===== config.mk =====
export PLATFORM = ihp-sg13g2
export DESIGN_NAME = i2c_req_arbiter
export DESIGN_NICKNAME = d
export VERILOG_FILES = /design/src/rtl/i2c_req_arbiter.sv
export SDC_FILE = /design/constraint.sdc
export NUM_CORES = 1
export LEC_CHECK = 0
export BUFFER_PORTS_ARGS = -buffer_cell sg13g2_buf_2
export CELL_PAD_IN_SITES_DETAIL_PLACEMENT = 0
export CELL_PAD_IN_SITES_GLOBAL_PLACEMENT = 1
export CORE_MARGIN = 35
export CORE_UTILIZATION = 42
export DETAILED_ROUTE_END_ITERATION = 8
export PLACE_DENSITY_LB_ADDON = 0.1
export SLEW_MARGIN = 5
export SYNTH_ARGS = -nofsm -noshare
export SYNTH_HDL_FRONTEND = slang
export SYNTH_SLANG_ARGS = --single-unit

===== constraint.sdc =====
create_clock -name Clk -period 2.6 [get_ports Clk]
set_clock_uncertainty 0.15 [all_clocks]
set_input_delay 0.26 -clock Clk [delete_from_list [all_inputs] [get_ports Clk]]
set_output_delay 0.26 -clock Clk [all_outputs]
set_load 0.02 [all_outputs]

===== src/rtl/i2c_req_arbiter.sv =====
// Two-requester round-robin arbiter that owns the I2C master command port.
// It sequences Start/Ready and reports Error or a timeout back to the winner.
module i2c_req_arbiter #(
    parameter logic [15:0] TIMEOUT = 16'd50000
) (
    input  logic       Clk,
    input  logic       Rst,
    input  logic       Req0,
    input  logic       Req1,
    input  logic [6:0] Adr0,
    input  logic [6:0] Adr1,
    input  logic [7:0] Pointer0,
    input  logic [7:0] Pointer1,
    input  logic       Set_pointer0,
    input  logic       Set_pointer1,
    input  logic [7:0] Data_in0,
    input  logic [7:0] Data_in0b,
    input  logic [7:0] Data_in1,
    input  logic [7:0] Data_in1b,
    input  logic       R_W0,
    input  logic       R_W1,
    output logic       Ack0,
    output logic       Ack1,
    output logic       Err,
    output logic       Tout,
    output logic       Gnt,
    output logic       Busy,
    output logic [6:0] Adr,
    output logic [7:0] Pointer,
    output logic       Set_pointer,
    output logic [7:0] Data_in,
    output logic [7:0] Data_in2,
    output logic       R_W,
    output logic       Start,
    input  logic       Error,
    input  logic       Ready
);

    typedef enum logic [1:0] {IDLE, ISSUE, BUSY, DONE} state_t;

    state_t      state, state_nx;
    logic        last, last_nx;
    logic        gnt_nx, start_nx, ack0_nx, ack1_nx, err_nx, tout_nx;
    logic [15:0] cnt, cnt_nx;
    logic [6:0]  adr_nx;
    logic [7:0]  pointer_nx, data_in_nx, data_in2_nx;
    logic        set_pointer_nx, r_w_nx;
    logic        win, timed_out;

    // Under contention the side that was not served last wins.
    assign win       = Req1 & ~(Req0 & last);
    assign timed_out = (cnt == TIMEOUT - 16'd1);
    assign Busy      = (state != IDLE);

    always_comb begin
        state_nx       = state;
        last_nx        = last;
        gnt_nx         = Gnt;
        start_nx       = Start;
        ack0_nx        = Ack0;
        ack1_nx        = Ack1;
        err_nx         = Err;
        tout_nx        = Tout;
        cnt_nx         = cnt;
        adr_nx         = Adr;
        pointer_nx     = Pointer;
        set_pointer_nx = Set_pointer;
        data_in_nx     = Data_in;
        data_in2_nx    = Data_in2;
        r_w_nx         = R_W;
        unique case (state)
            IDLE: begin
                if (Ready && (Req0 || Req1)) begin
                    adr_nx         = win ? Adr1 : Adr0;
                    pointer_nx     = win ? Pointer1 : Pointer0;
                    set_pointer_nx = win ? Set_pointer1 : Set_pointer0;
                    data_in_nx     = win ? Data_in1 : Data_in0;
                    data_in2_nx    = win ? Data_in1b : Data_in0b;
                    r_w_nx         = win ? R_W1 : R_W0;
                    gnt_nx         = win;
                    last_nx        = win;
                    start_nx       = 1'b1;
                    cnt_nx         = '0;
                    state_nx       = ISSUE;
                end
            end
            ISSUE: begin
                if (!Ready) begin
                    start_nx = 1'b0;
                    cnt_nx   = '0;
                    state_nx = BUSY;
                end else if (timed_out) begin
                    start_nx = 1'b0;
                    err_nx   = 1'b0;
                    tout_nx  = 1'b1;
                    ack0_nx  = ~Gnt;
                    ack1_nx  = Gnt;
                    state_nx = DONE;
                end else begin
                    cnt_nx = cnt + 16'd1;
                end
            end
            BUSY: begin
                if (Ready) begin
                    err_nx   = Error;
                    tout_nx  = 1'b0;
                    ack0_nx  = ~Gnt;
                    ack1_nx  = Gnt;
                    state_nx = DONE;
                end else if (timed_out) begin
                    err_nx   = 1'b0;
                    tout_nx  = 1'b1;
                    ack0_nx  = ~Gnt;
                    ack1_nx  = Gnt;
                    state_nx = DONE;
                end else begin
                    cnt_nx = cnt + 16'd1;
                end
            end
            DONE: begin
                ack0_nx  = 1'b0;
                ack1_nx  = 1'b0;
                err_nx   = 1'b0;
                tout_nx  = 1'b0;
                state_nx = IDLE;
            end
            default: state_nx = IDLE;
        endcase
    end

    always_ff @(posedge Clk) begin
        if (Rst) begin
            state       <= IDLE;
            last        <= 1'b1;
            Gnt         <= 1'b0;
            Start       <= 1'b0;
            Ack0        <= 1'b0;
            Ack1        <= 1'b0;
            Err         <= 1'b0;
            Tout        <= 1'b0;
            cnt         <= '0;
            Adr         <= '0;
            Pointer     <= '0;
            Set_pointer <= 1'b0;
            Data_in     <= '0;
            Data_in2    <= '0;
            R_W         <= 1'b0;
        end else begin
            state       <= state_nx;
            last        <= last_nx;
            Gnt         <= gnt_nx;
            Start       <= start_nx;
            Ack0        <= ack0_nx;
            Ack1        <= ack1_nx;
            Err         <= err_nx;
            Tout        <= tout_nx;
            cnt         <= cnt_nx;
            Adr         <= adr_nx;
            Pointer     <= pointer_nx;
            Set_pointer <= set_pointer_nx;
            Data_in     <= data_in_nx;
            Data_in2    <= data_in2_nx;
            R_W         <= r_w_nx;
        end
    end

endmodule


==> metrics.txt <==
status=finished, violations left; violations in the final reports=max-fanout violations; I/O Buffers=111; sort of element at the start of the critical path=register; global-route usage over all layers=0.0550; mean post-synth cell area=16.3 um^2; startpoint of the worst hold path=Ready; Final Cycle Share=0.659; post-DP HPWL=12200 um; Reg2Reg Depth=8; post-synthesis sequential element count=58; share of cells above drive strength 1=0.244; critical register-to-register path endpoint=cnt[14]; Netlist Area Pre-Place=slightly below 6000 um^2; number of clock buffers inserted by TritonCTS=17; post-DR vias/cell=5.11; min Tclk post-route=1.71 ns; register area=between 2000 and 3000 um^2; post-synthesis instance total=360; worst-margin pin slew=about 0.37 ns; wire length per cell after detailed routing=approximately 26 um; share of synthesized area spent on multiplexers=0.108; Fillers=776; Initial DRT Pass Iterations=4; vias in the first global route=2926; total grt overflow=0; FP Rows=30; post-route worst setup slack=0.887 ns; largest fanout on the critical path=8; clock tree from TritonCTS=built; yosys synthesis warning count=1; max-fanout violation count=1; Clock transition at path regs=approximately 0.030 ns; Synth-to-Final Area Change=31.0%; total inserted antenna cells=0; data arrival at the endpoint of the critical path=1.76 ns; buffers from clock root to sink, at most=2; WS Path Type=register to register; H-Tree Depth=4; root cell of the clock tree=sg13g2_buf_4; Top Ports=roughly 110; setup slack, reg-to-reg=0.89 ns; non-filler instance count after layout=558; largest voltage drop on the vdd net=3.34 mV; Critical R2R Launch=state[0]; CP Data Required Time=2.65 ns; sequential-to-total area share from yosys stat=0.483; dominant combinational cell family by area after synthesis=simple AND/OR/NAND/NOR gates; number of clock sinks seen by CTS=slightly below 60; DR DRC count=0; Initial Utilization=0.439; Detail Route Antenna Nets=0; timing-limited maximum frequency=584 MHz; first-pass GRT wire length=21700 um; distinct cell type count of the synthesized netlist=33; placeable core region=between 10000 and 15000 um^2; DR vias=2852; post-layout net count=626; die outline area=35500 um^2; number of antenna violations at the first check in global routing=0; final wirelength=14500 um; post-layout power=approximately 2.3 mW; synthesized-area fraction occupied by ao, oa, aoi and oai cells=0.0620; post-detailed-placement cell area=7260 um^2; overall die height=188 um; Well-Tap Cells=0; number of post-CTS setup repair buffers=0; count of final setup violators=0; multi-input combinational cell area=2720 um^2; Min-Delay Path Depth=4; Placed Cells=between 500 and 600; horizontal die dimension=188 um; basic-gate share of the synthesized area counting and, or, nand and nor cells=0.266; count of routing violations after the opening detailed-route iteration=137; power density over the cells=302 nW/um^2; post-layout instance area=7700 um^2; xor and xnor fraction of the mapped netlist area=0.0271; worst hold slack=0.0539 ns; max-slew headroom at the worst pin=0.853; Final Hold Vio Count=0; Leakage=389 nW; Final Max Tran Viols=0; pin count of the biggest net entering global routing=17; Clk Latency, worst-skew pair=between 0.3 and 0.4 ns; final standard cell utilization of the core=0.575; post-route setup TNS=0 ns; MaxCap Viol Count=0; RD Place Congestion=0.540; Hold Path Sink=Err; worst slack at placement=0.751 ns; type of the most critical hold path=input port to register; endpoint type of the worst setup path=register; unrepaired setup endpoints after global routing=false
where the power goes:
part	internal (mW)	total, mW	switching [mW]
logic	0.133	0.295	0.161
registers	1.28	1.30	0.0203
clock network	0.469	0.734	0.264
flip-flops by register name (all words and copies together), names as in the netlist:
| signal | flops |
|---|---|
| Ack0 | 1 |
| Ack1 | 1 |
| Adr | 7 |
| Data_in | 8 |
| Data_in2 | 8 |
| Err | 1 |
| Gnt | 1 |
| Pointer | 8 |
| R_W | 1 |
| Set_pointer | 1 |
| Start | 1 |
| Tout | 1 |
| cnt | 16 |
| last | 1 |
| state | 2 |
worst max-delay path, cell delays in order (launching register included):
cell             delay [ns]
sg13g2_dfrbpq_1        0.23
sg13g2_buf_1           0.15
sg13g2_nor2b_1         0.10
sg13g2_a221oi_1        0.30
sg13g2_buf_1           0.21
sg13g2_buf_1           0.19
sg13g2_nor3_1          0.09
sg13g2_xnor2_1         0.10
sg13g2_nor2_1          0.06
cell families after synthesis:
| kind of cell | after synthesis |
|---|---|
| compound gates | 37 |
| other cells | 1 |
| mux | 35 |
| flops | 58 |
| buf+inv | 34 |
| simple gates | 184 |
| xor+xnor | 11 |
synth_stat cells (all sizes together):
library cell / n / area share
or2: 3 / 0.0046
nor3: 44 / 0.070
nand2b: 6 / 0.0093
xnor2: 10 / 0.025
a221oi: 2 / 0.0049
tiehi: 1 / 0.0012
dfrbpq: 58 / 0.48
o21ai: 12 / 0.019
nand4: 6 / 0.011
a22oi: 5 / 0.0092
inv: 12 / 0.011
mux2: 35 / 0.11
buf: 22 / 0.042
nand3b: 3 / 0.0065
a21oi: 17 / 0.027
xor2: 1 / 0.0025
nor4: 3 / 0.0056
and2: 4 / 0.0062
or3: 1 / 0.0022
nand3: 3 / 0.0046
or4: 1 / 0.0025
a21o: 1 / 0.0022
and4: 2 / 0.0049
nor2: 89 / 0.11
nand2: 11 / 0.014
nor2b: 8 / 0.014
layout make-up:
| cell class | count | share of cell area |
|---|---|---|
| repair buffers | 140 | 0.159 |
| inverters | 12 | 0.00848 |
| clock inverters | 6 | 0.00424 |
| multi-input cells | 267 | 0.354 |
| clock buffers | 17 | 0.0509 |
| flip-flops and latches | 58 | 0.369 |
| tie cells | 58 | 0.0546 |
layout by cell type (no fill, tap or decap), types with 4 or more instances in the layout:
cell type,count
sg13g2_a21oi_1,16
sg13g2_a22oi_1,5
sg13g2_and2_1,4
sg13g2_buf_1,27
sg13g2_buf_2,112
sg13g2_buf_8,16
sg13g2_dfrbpq_1,58
sg13g2_inv_1,18
sg13g2_mux2_1,35
sg13g2_nand2_1,11
sg13g2_nand2b_1,6
sg13g2_nand4_1,6
sg13g2_nor2_1,88
sg13g2_nor2b_1,5
sg13g2_nor3_1,42
sg13g2_o21ai_1,12
sg13g2_tiehi,58
sg13g2_xnor2_1,10
how the worst max path moves through the flow:
stage	from	endpoint	slack (ns)	cells after the start
after floorplan	cnt[6]	Ack0	1.26	5
after global placement	Ready	cnt[5]	0.84	9
after detailed placement	Ready	Data_in[5]	0.75	9
after CTS	state[0]	Data_in[5]	0.85	8
after global routing	state[0]	Data_in[5]	0.71	8
final	state[0]	cnt[14]	0.89	8
per-layer routing:
metal,track usage,vias to the layer above,wire (um)
Metal1,-,1605,-
Metal2,0.149,1227,8670
Metal3,0.0784,20,5760
Metal4,0,0,86
Metal5,0,-,0
repair_timing:
| item | 4_1_cts | 5_1_grt |
|---|---|---|
| gates resized for setup | 0 | 0 |
| hold buffers | 1 | 0 |
| endpoints found under the hold margin | 5 | 0 |
(Power assumes the default switching activity.)
